<file path="config.mk">
export PLATFORM = asap7
export DESIGN_NAME = d16_xalu
export DESIGN_NICKNAME = d
export VERILOG_FILES = /design/src/rtl/d16_alu_pkg.sv /design/src/rtl/d16_xalu_mul.sv /design/src/rtl/d16_xalu.sv
export SDC_FILE = /design/constraint.sdc
export NUM_CORES = 1
export LEC_CHECK = 0
export ABC_AREA = 1
export BUFFER_PORTS_ARGS = -buffer_cell BUFx2_ASAP7_75t_R
export CAP_MARGIN = 20
export CORE_MARGIN = 0.5
export CORE_UTILIZATION = 61
export CORNER = BC
export DETAILED_ROUTE_END_ITERATION = 10
export GPL_TIMING_DRIVEN = 0
export PLACE_DENSITY = 0.84
export SETUP_SLACK_MARGIN = 40.0
export SYNTH_ARGS = -nofsm -noshare
export SYNTH_HDL_FRONTEND = slang
export SYNTH_SLANG_ARGS = --single-unit
</file>
<file path="constraint.sdc">
# times in ps, capacitances in fF
create_clock -name sys_clk -period 330 [get_ports sys_clk]
set_clock_uncertainty 20 [all_clocks]
set_input_delay 0 -clock sys_clk [delete_from_list [all_inputs] [get_ports sys_clk]]
set_output_delay 0 -clock sys_clk [all_outputs]
set_load 3 [all_outputs]
</file>
<file path="src/rtl/d16_alu_pkg.sv">
// rtl/d16_alu_pkg.sv - shared opcodes, FSM states and flag indices for d16_xalu
package d16_alu_pkg;

    localparam logic [3:0] ALU_ADD = 4'h1;
    localparam logic [3:0] ALU_SUB = 4'h2;
    localparam logic [3:0] ALU_SHL = 4'h3;
    localparam logic [3:0] ALU_SHR = 4'h4;
    localparam logic [3:0] ALU_OR  = 4'h5;
    localparam logic [3:0] ALU_AND = 4'h6;
    localparam logic [3:0] ALU_EQ  = 4'h7;
    localparam logic [3:0] ALU_XOR = 4'h8;
    localparam logic [3:0] ALU_ASR = 4'h9;
    localparam logic [3:0] ALU_MUL = 4'hA;

    typedef enum logic [1:0] {
        ST_IDLE  = 2'd0,
        ST_SHIFT = 2'd1,
        ST_MUL   = 2'd2,
        ST_DONE  = 2'd3
    } state_t;

    localparam int FLAG_C    = 0;
    localparam int FLAG_Z    = 1;
    localparam int FLAG_O    = 2;
    localparam int FLAG_N    = 3;
    localparam int NUM_FLAGS = 4;

    function automatic logic is_shift(input logic [3:0] op);
        return (op == ALU_SHL) || (op == ALU_SHR) || (op == ALU_ASR);
    endfunction

endpackage

</file>
<file path="src/rtl/d16_xalu_mul.sv">
// rtl/d16_xalu_mul.sv - iterative shift-add unsigned multiplier, one bit of b per cycle
// Ports: sys_clk, sys_rst (sync, active-low), start (load a/b), a, b,
//        done (high during the final step), product (value after the current step).
module d16_xalu_mul #(
    parameter int WIDTH = 16
) (
    input  logic                 sys_clk,
    input  logic                 sys_rst,
    input  logic                 start,
    input  logic [WIDTH-1:0]     a,
    input  logic [WIDTH-1:0]     b,
    output logic                 done,
    output logic [2*WIDTH-1:0]   product
);

    localparam int CW = $clog2(WIDTH) + 1;

    logic [WIDTH-1:0]   mcand;
    logic [2*WIDTH-1:0] acc;
    logic [CW-1:0]      cnt;
    logic [WIDTH:0]     partial;

    // acc holds {partial product, remaining multiplier bits}; each step adds the
    // multiplicand into the high half when the current multiplier LSB is set, then
    // shifts the whole thing right, keeping the carry in the vacated MSB.
    always_comb begin
        partial = {1'b0, acc[2*WIDTH-1:WIDTH]} + (acc[0] ? {1'b0, mcand} : '0);
        product = {partial, acc[WIDTH-1:1]};
        done    = (cnt == CW'(1));
    end

    always_ff @(posedge sys_clk) begin
        if (!sys_rst) begin
            mcand <= '0;
            acc   <= '0;
            cnt   <= '0;
        end else if (start) begin
            mcand <= a;
            acc   <= {{WIDTH{1'b0}}, b};
            cnt   <= CW'(WIDTH);
        end else if (cnt != '0) begin
            acc <= product;
            cnt <= cnt - CW'(1);
        end
    end

endmodule

</file>
<file path="src/rtl/d16_xalu.sv">
// rtl/d16_xalu.sv - sequential ALU with registered result/flags and start/busy/done handshake
// Ports: sys_clk, sys_rst (sync, active-low); start, ctrl_alu, flags_we, a, b sampled
//        when idle; busy, done (one-cycle pulse), s, s_hi, flags n/o/z/c.
// Build option: D16_XALU_MUL_EN compiles in the iterative multiplier and s_hi generation.
module d16_xalu
    import d16_alu_pkg::*;
#(
    parameter int WIDTH = 16,
    parameter int SHW   = $clog2(WIDTH)
) (
    input  logic             sys_clk,
    input  logic             sys_rst,
    input  logic             start,
    input  logic [3:0]       ctrl_alu,
    input  logic             flags_we,
    input  logic [WIDTH-1:0] a,
    input  logic [WIDTH-1:0] b,
    output logic             busy,
    output logic             done,
    output logic [WIDTH-1:0] s,
    output logic [WIDTH-1:0] s_hi,
    output logic             n,
    output logic             o,
    output logic             z,
    output logic             c
);

    state_t                 state;
    state_t                 next_state;
    logic [3:0]             op_q;
    logic                   fwe_q;
    logic [WIDTH-1:0]       work;
    logic [SHW-1:0]         cnt;
    logic                   o_sticky;
    logic [NUM_FLAGS-1:0]   flags;
    logic [SHW-1:0]         shamt;

    logic [WIDTH:0]         sum;
    logic [WIDTH:0]         diff;
    logic [WIDTH-1:0]       imm_s;
    logic                   imm_c;
    logic                   imm_o;
    logic                   imm_legal;

    logic [WIDTH-1:0]       step_work;
    logic                   step_out;

    assign shamt = b[SHW-1:0];

`ifdef D16_XALU_MUL_EN
    logic                   mul_done;
    logic [2*WIDTH-1:0]     mul_product;

    d16_xalu_mul #(.WIDTH(WIDTH)) u_mul (
        .sys_clk (sys_clk),
        .sys_rst (sys_rst),
        .start   ((state == ST_IDLE) && start && (ctrl_alu == ALU_MUL)),
        .a       (a),
        .b       (b),
        .done    (mul_done),
        .product (mul_product)
    );
`endif

    function automatic logic [NUM_FLAGS-1:0] make_flags(
        input logic [WIDTH-1:0] lo,
        input logic [WIDTH-1:0] hi,
        input logic             ov,
        input logic             cy
    );
        logic [NUM_FLAGS-1:0] f;
        f         = '0;
        f[FLAG_N] = lo[WIDTH-1];
        f[FLAG_Z] = (lo == '0) && (hi == '0);
        f[FLAG_O] = ov;
        f[FLAG_C] = cy;
        return f;
    endfunction

    // Single-cycle results straight from the inputs; shifts only land here with k=0.
    always_comb begin
        sum       = {1'b0, a} + {1'b0, b};
        diff      = {1'b0, a} - {1'b0, b};
        imm_s     = '0;
        imm_c     = 1'b0;
        imm_o     = 1'b0;
        imm_legal = 1'b1;
        case (ctrl_alu)
            ALU_ADD: begin
                imm_s = sum[WIDTH-1:0];
                imm_c = sum[WIDTH];
                imm_o = (a[WIDTH-1] == b[WIDTH-1]) && (sum[WIDTH-1] != a[WIDTH-1]);
            end
            ALU_SUB: begin
                imm_s = diff[WIDTH-1:0];
                imm_c = diff[WIDTH];
                imm_o = (a[WIDTH-1] != b[WIDTH-1]) && (diff[WIDTH-1] != a[WIDTH-1]);
            end
            ALU_SHL, ALU_SHR, ALU_ASR: imm_s = a;
            ALU_OR:  imm_s = a | b;
            ALU_AND: imm_s = a & b;
            ALU_XOR: imm_s = a ^ b;
            ALU_EQ:  imm_s = {{(WIDTH-1){1'b0}}, (a == b)};
            default: imm_legal = 1'b0;
        endcase
    end

    // One bit of shift per cycle; step_out is the bit that falls off this step.
    always_comb begin
        step_work = work;
        step_out  = 1'b0;
        case (op_q)
            ALU_SHL: begin
                step_work = {work[WIDTH-2:0], 1'b0};
                step_out  = work[WIDTH-1];
            end
            ALU_SHR: begin
                step_work = {1'b0, work[WIDTH-1:1]};
                step_out  = work[0];
            end
            ALU_ASR: begin
                step_work = {work[WIDTH-1], work[WIDTH-1:1]};
                step_out  = work[0];
            end
            default: ;
        endcase
    end

    always_ff @(posedge sys_clk) begin
        if (!sys_rst) state <= ST_IDLE;
        else          state <= next_state;
    end

    always_comb begin
        next_state = state;
        case (state)
            ST_IDLE: begin
                if (start) begin
                    next_state = ST_DONE;
                    if (is_shift(ctrl_alu) && (shamt != '0)) next_state = ST_SHIFT;
`ifdef D16_XALU_MUL_EN
                    if (ctrl_alu == ALU_MUL) next_state = ST_MUL;
`endif
                end
            end
            ST_SHIFT: if (cnt == SHW'(1)) next_state = ST_DONE;
`ifdef D16_XALU_MUL_EN
            ST_MUL:   if (mul_done) next_state = ST_DONE;
`else
            ST_MUL:   next_state = ST_IDLE;
`endif
            ST_DONE:  next_state = ST_IDLE;
            default:  next_state = ST_IDLE;
        endcase
    end

    always_comb begin
        busy = (state != ST_IDLE);
        done = (state == ST_DONE);
    end

    // Results are written on the edge that enters DONE so they are valid while done is high.
    always_ff @(posedge sys_clk) begin
        if (!sys_rst) begin
            op_q     <= '0;
            fwe_q    <= 1'b0;
            work     <= '0;
            cnt      <= '0;
            o_sticky <= 1'b0;
            s        <= '0;
            s_hi     <= '0;
            flags    <= '0;
        end else begin
            case (state)
                ST_IDLE: begin
                    if (start) begin
                        op_q     <= ctrl_alu;
                        fwe_q    <= flags_we;
                        work     <= a;
                        cnt      <= shamt;
                        o_sticky <= 1'b0;
                        if (next_state == ST_DONE) begin
                            s    <= imm_s;
                            s_hi <= '0;
                            if (imm_legal && flags_we)
                                flags <= make_flags(imm_s, '0, imm_o, imm_c);
                        end
                    end
                end
                ST_SHIFT: begin
                    work     <= step_work;
                    cnt      <= cnt - SHW'(1);
                    o_sticky <= o_sticky | ((op_q == ALU_SHL) && step_out);
                    if (cnt == SHW'(1)) begin
                        s    <= step_work;
                        s_hi <= '0;
                        if (fwe_q)
                            flags <= make_flags(step_work, '0,
                                                (op_q == ALU_SHL) && (o_sticky | step_out),
                                                step_out);
                    end
                end
                ST_MUL: begin
`ifdef D16_XALU_MUL_EN
                    if (mul_done) begin
                        s    <= mul_product[WIDTH-1:0];
                        s_hi <= mul_product[2*WIDTH-1:WIDTH];
                        if (fwe_q)
                            flags <= make_flags(mul_product[WIDTH-1:0],
                                                mul_product[2*WIDTH-1:WIDTH],
                                                mul_product[2*WIDTH-1:WIDTH] != '0,
                                                1'b0);
                    end
`endif
                end
                default: ;
            endcase
        end
    end

    assign n = flags[FLAG_N];
    assign o = flags[FLAG_O];
    assign z = flags[FLAG_Z];
    assign c = flags[FLAG_C];

endmodule
</file>
==> impl_metrics.toml <==
[drt]
wl_per_cell_um = 1.880
postRouteAntennaNets = 0
routed_wl_mm = 2.188
num_vias = 8090
drt_iter0_drc = 80
viasPerCell = 6.950
dr.pass1.iters = 4
wl_m3_mm = 1.163
m2_length_um = 742
drc = 0
wl_m4_um = 238

[global_routing]
use_m3_pct = 33.68
grt_pass1_vias = 7355
track_usage_pct = 15.12
grt_max_degree = 15
grt_pass1_wl_mm = 3.530
grt-busiest-layer = "M2"
grt_util_m4_pct = 1.746
grt-ovfl-total = 0
grtUsagem2_pct = 34.41

[die]
rows = 46
fp.dieW_um = 13.52
ioPinCount = 78
core_area_um2 = 154.9
start_util_pct = 61.69
dieHeight_um = 13.52
die_area_um2 = 182.7

[critical_path]
critical_path_peak_fanout = 10
cp-end-kind = "flop"
cp.arrival_ps = 303
crit_type = "reg -> reg"
cp_data_required_time_ps = 347
startpoint_type = "flop"

[timing]
min_period_ps = 285.9
max-slew-margin-rel_pct = 76.76
tns_ps = 0
fin_crit_sh_pct = 86.64
rsz0062_at_grt = "false"
finalWorstSetupSlack_ps = 44.08
fmax_ghz = 3.497
hold_viol = 0
setup-violations-final = 0
drv_slew = 0
tightest_slew_ps = 74.37

[synth]
synth.area.top_cells = "DFFHQNx1, NAND2x1, NOR2x1"
synth_simple_gate_area_share_pct = 33.20
synth_common_cells = "INVx1, NAND2x1, NOR2x1, OAI21x1, AOI21x1"
synth.distinct_cells = 41
syn_area_um2 = 95.57
synth_top_flop_cell = "DFFHQNx1"
yosysMostFrequentCell = "INVx1"
async_flop_share_pct = 0
synth_xor_area_share_pct = 4.043
seq_area_frac_synth_pct = 14.65
ys_ff_latch = 48
postSynthCellCount = 906
synth_comb_area_leader = "compound AO/OA/AOI/OAI gates"
ys_warn_count = 1
synth_compound_area_share_pct = 34.51
avgSynthCellArea_um2 = 0.1055
synth_fa_ha_area_share_pct = 1.190
synth_top_area_share_pct = 14.65
synth_top_area_cell = "DFFHQNx1"

[power_and_ir_drop]
peakVddDrop_mv = 3.727
clkPwrFrac_pct = 16.1
seqPwrFrac_pct = 27.8
powerDensity_nw_per_um2 = 8821
leakagePower_nw = 69.96
pwr-share-comb_pct = 56.1
internal_power_w = 0.0005583
p_sw_w = 0.0004176
swShare_pct = 42.79

[clock_tree]
cts-root-buf = "BUFx4"
clk_pin_slew_ps = 20
insertion_delay_ps = 45
cts_inserted_buffers = 5
cts_max_level = 2
cts.sinks = 48
clk_path_buf_depth = 2
cts_setup_buffers = 0
cts_tree = "done"

[placement]
place_ws_ps = 0.4924
dpl.cell_count = 1051
io_buffers = 38
dp_hpwl_mm = 1.700
placed_area_um2 = 101.7
place.gp.congestion = 0.5941

[cells_and_area]
num-nets-final = 1114
stdcell_area_um2 = 110.6
finalNonFillerCells = 1164
diodes = 0
drive_gt1_share_pct = 33.40
area_growth_pct = 15.76

[hold_path]
hp-class = "in -> reg"

[job]
cap_violations = 0

[run_status]
status = "completed"
## per-layer routing
metal,share of wire (%),up-vias
M1,-,3229
M2,34,4259
M3,53,537
M4,11,63
M5,2.0,2
M6,0,0
M7,0,-
## path summary, 6_finish.rpt
kind	start	end	slack, ps	cells after the start
max	state[1]$_SDFF_PN0_	s[10]$_SDFFE_PN0P_	44	10
min	a[12]	work[12]$_SDFFE_PN0P_	1	7
max reg2reg	state[1]$_SDFF_PN0_	s[10]$_SDFFE_PN0P_	44	10
min reg2reg	s[7]$_SDFFE_PN0P_	s[7]$_SDFFE_PN0P_	21	1
## registers in the layout, summed over array words and instances, names as in the netlist
name / cells
cnt: 4
flags: 4
fwe_q: 1
o_sticky: 1
op_q: 4
s: 16
state: 2
work: 16
## critical path, cell delays in order, from the launching register on
cell	delay [ps]
DFFHQNx2	54
AND3x1	22
BUFx2	20
INVx1	26
AO21x1	24
AND2x2	18
INVx1	14
BUFx2	28
OA21x2	22
BUFx2	13
OA21x2	15
## power groups by stage
stage | sequential (W) | combinational [W] | clock, W
detailed placement | 0.000279 | 0.000504 | 0
CTS | 0.000271 | 0.000540 | 0.000157
global placement | 0.000279 | 0.000500 | 0
floorplan | 0.000278 | 0.000438 | 0
finish | 0.000272 | 0.000547 | 0.000157
global route | 0.000273 | 0.000569 | 0.000161
## cell type report
class                      count  area [µm²]
multi-input combinational    652       69.88
fill                         821       44.29
sequential                    48       14.01
timing repair buffer         143       10.42
inverter                     142       6.415
buffer                        63       5.424
tap                           92       2.683
clock buffer                   8       1.094
tie                           16      0.6998
## placed cells by master (no fill, tap or decap), types with 6 or more instances in the layout
| cell type | synthesis | layout |
|---|---|---|
| BUFx2 | 38 | 181 |
| INVx1 | 131 | 130 |
| NAND2x1 | 124 | 122 |
| NOR2x1 | 118 | 117 |
| OAI21x1 | 73 | 73 |
| AOI21x1 | 71 | 71 |
| DFFHQNx1 | 48 | 47 |
| OA21x2 | 41 | 41 |
| AO21x1 | 38 | 38 |
| AND2x2 | 36 | 36 |
| AOI22x1 | 21 | 21 |
| BUFx3 | 16 | 16 |
| AND3x1 | 16 | 16 |
| TIELOx1 | 1 | 16 |
| XNOR2x2 | 12 | 12 |
| INVx2 | 10 | 11 |
| XOR2x2 | 11 | 11 |
| AOI211x1 | 11 | 11 |
| NAND3x1 | 10 | 10 |
| NAND2x2 | 7 | 9 |
| AO22x1 | 9 | 9 |
| OR2x2 | 7 | 7 |
| BUFx6f | 7 | 7 |
| AO221x1 | 6 | 6 |
| AO32x1 | 6 | 6 |
| NOR3x1 | 6 | 6 |
## per-stage QoR
step | hold slack (ps) | utilization [%] | total power [W]
CTS | 0.5490 | 71.28 | 0.0009679
floorplan | -15.38 | - | 0.0007157
finish | 1.469 | 71.41 | 0.0009759
global placement | -0.7900 | 65.63 | 0.0007795
global route | 1.646 | 71.41 | 0.001003
detailed placement | -0.7183 | 65.63 | 0.0007837
## timing repair
action / 4_1_cts / 5_1_grt
endpoints found under the hold margin: 43 / 0
gates resized for setup: 0 / 5
setup endpoints to repair: 0 / 8
hold buffers: 105 / 0
## kinds of logic after synthesis
logic type	Yosys count
XOR/XNOR	24
other	1
flip-flops	48
AO/OA/AOI/OAI	283
buffers and inverters	205
AND/OR/NAND/NOR	338
adder cells (fa/ha/maj)	7
Note: power is estimated with default switching activity, not from simulation.
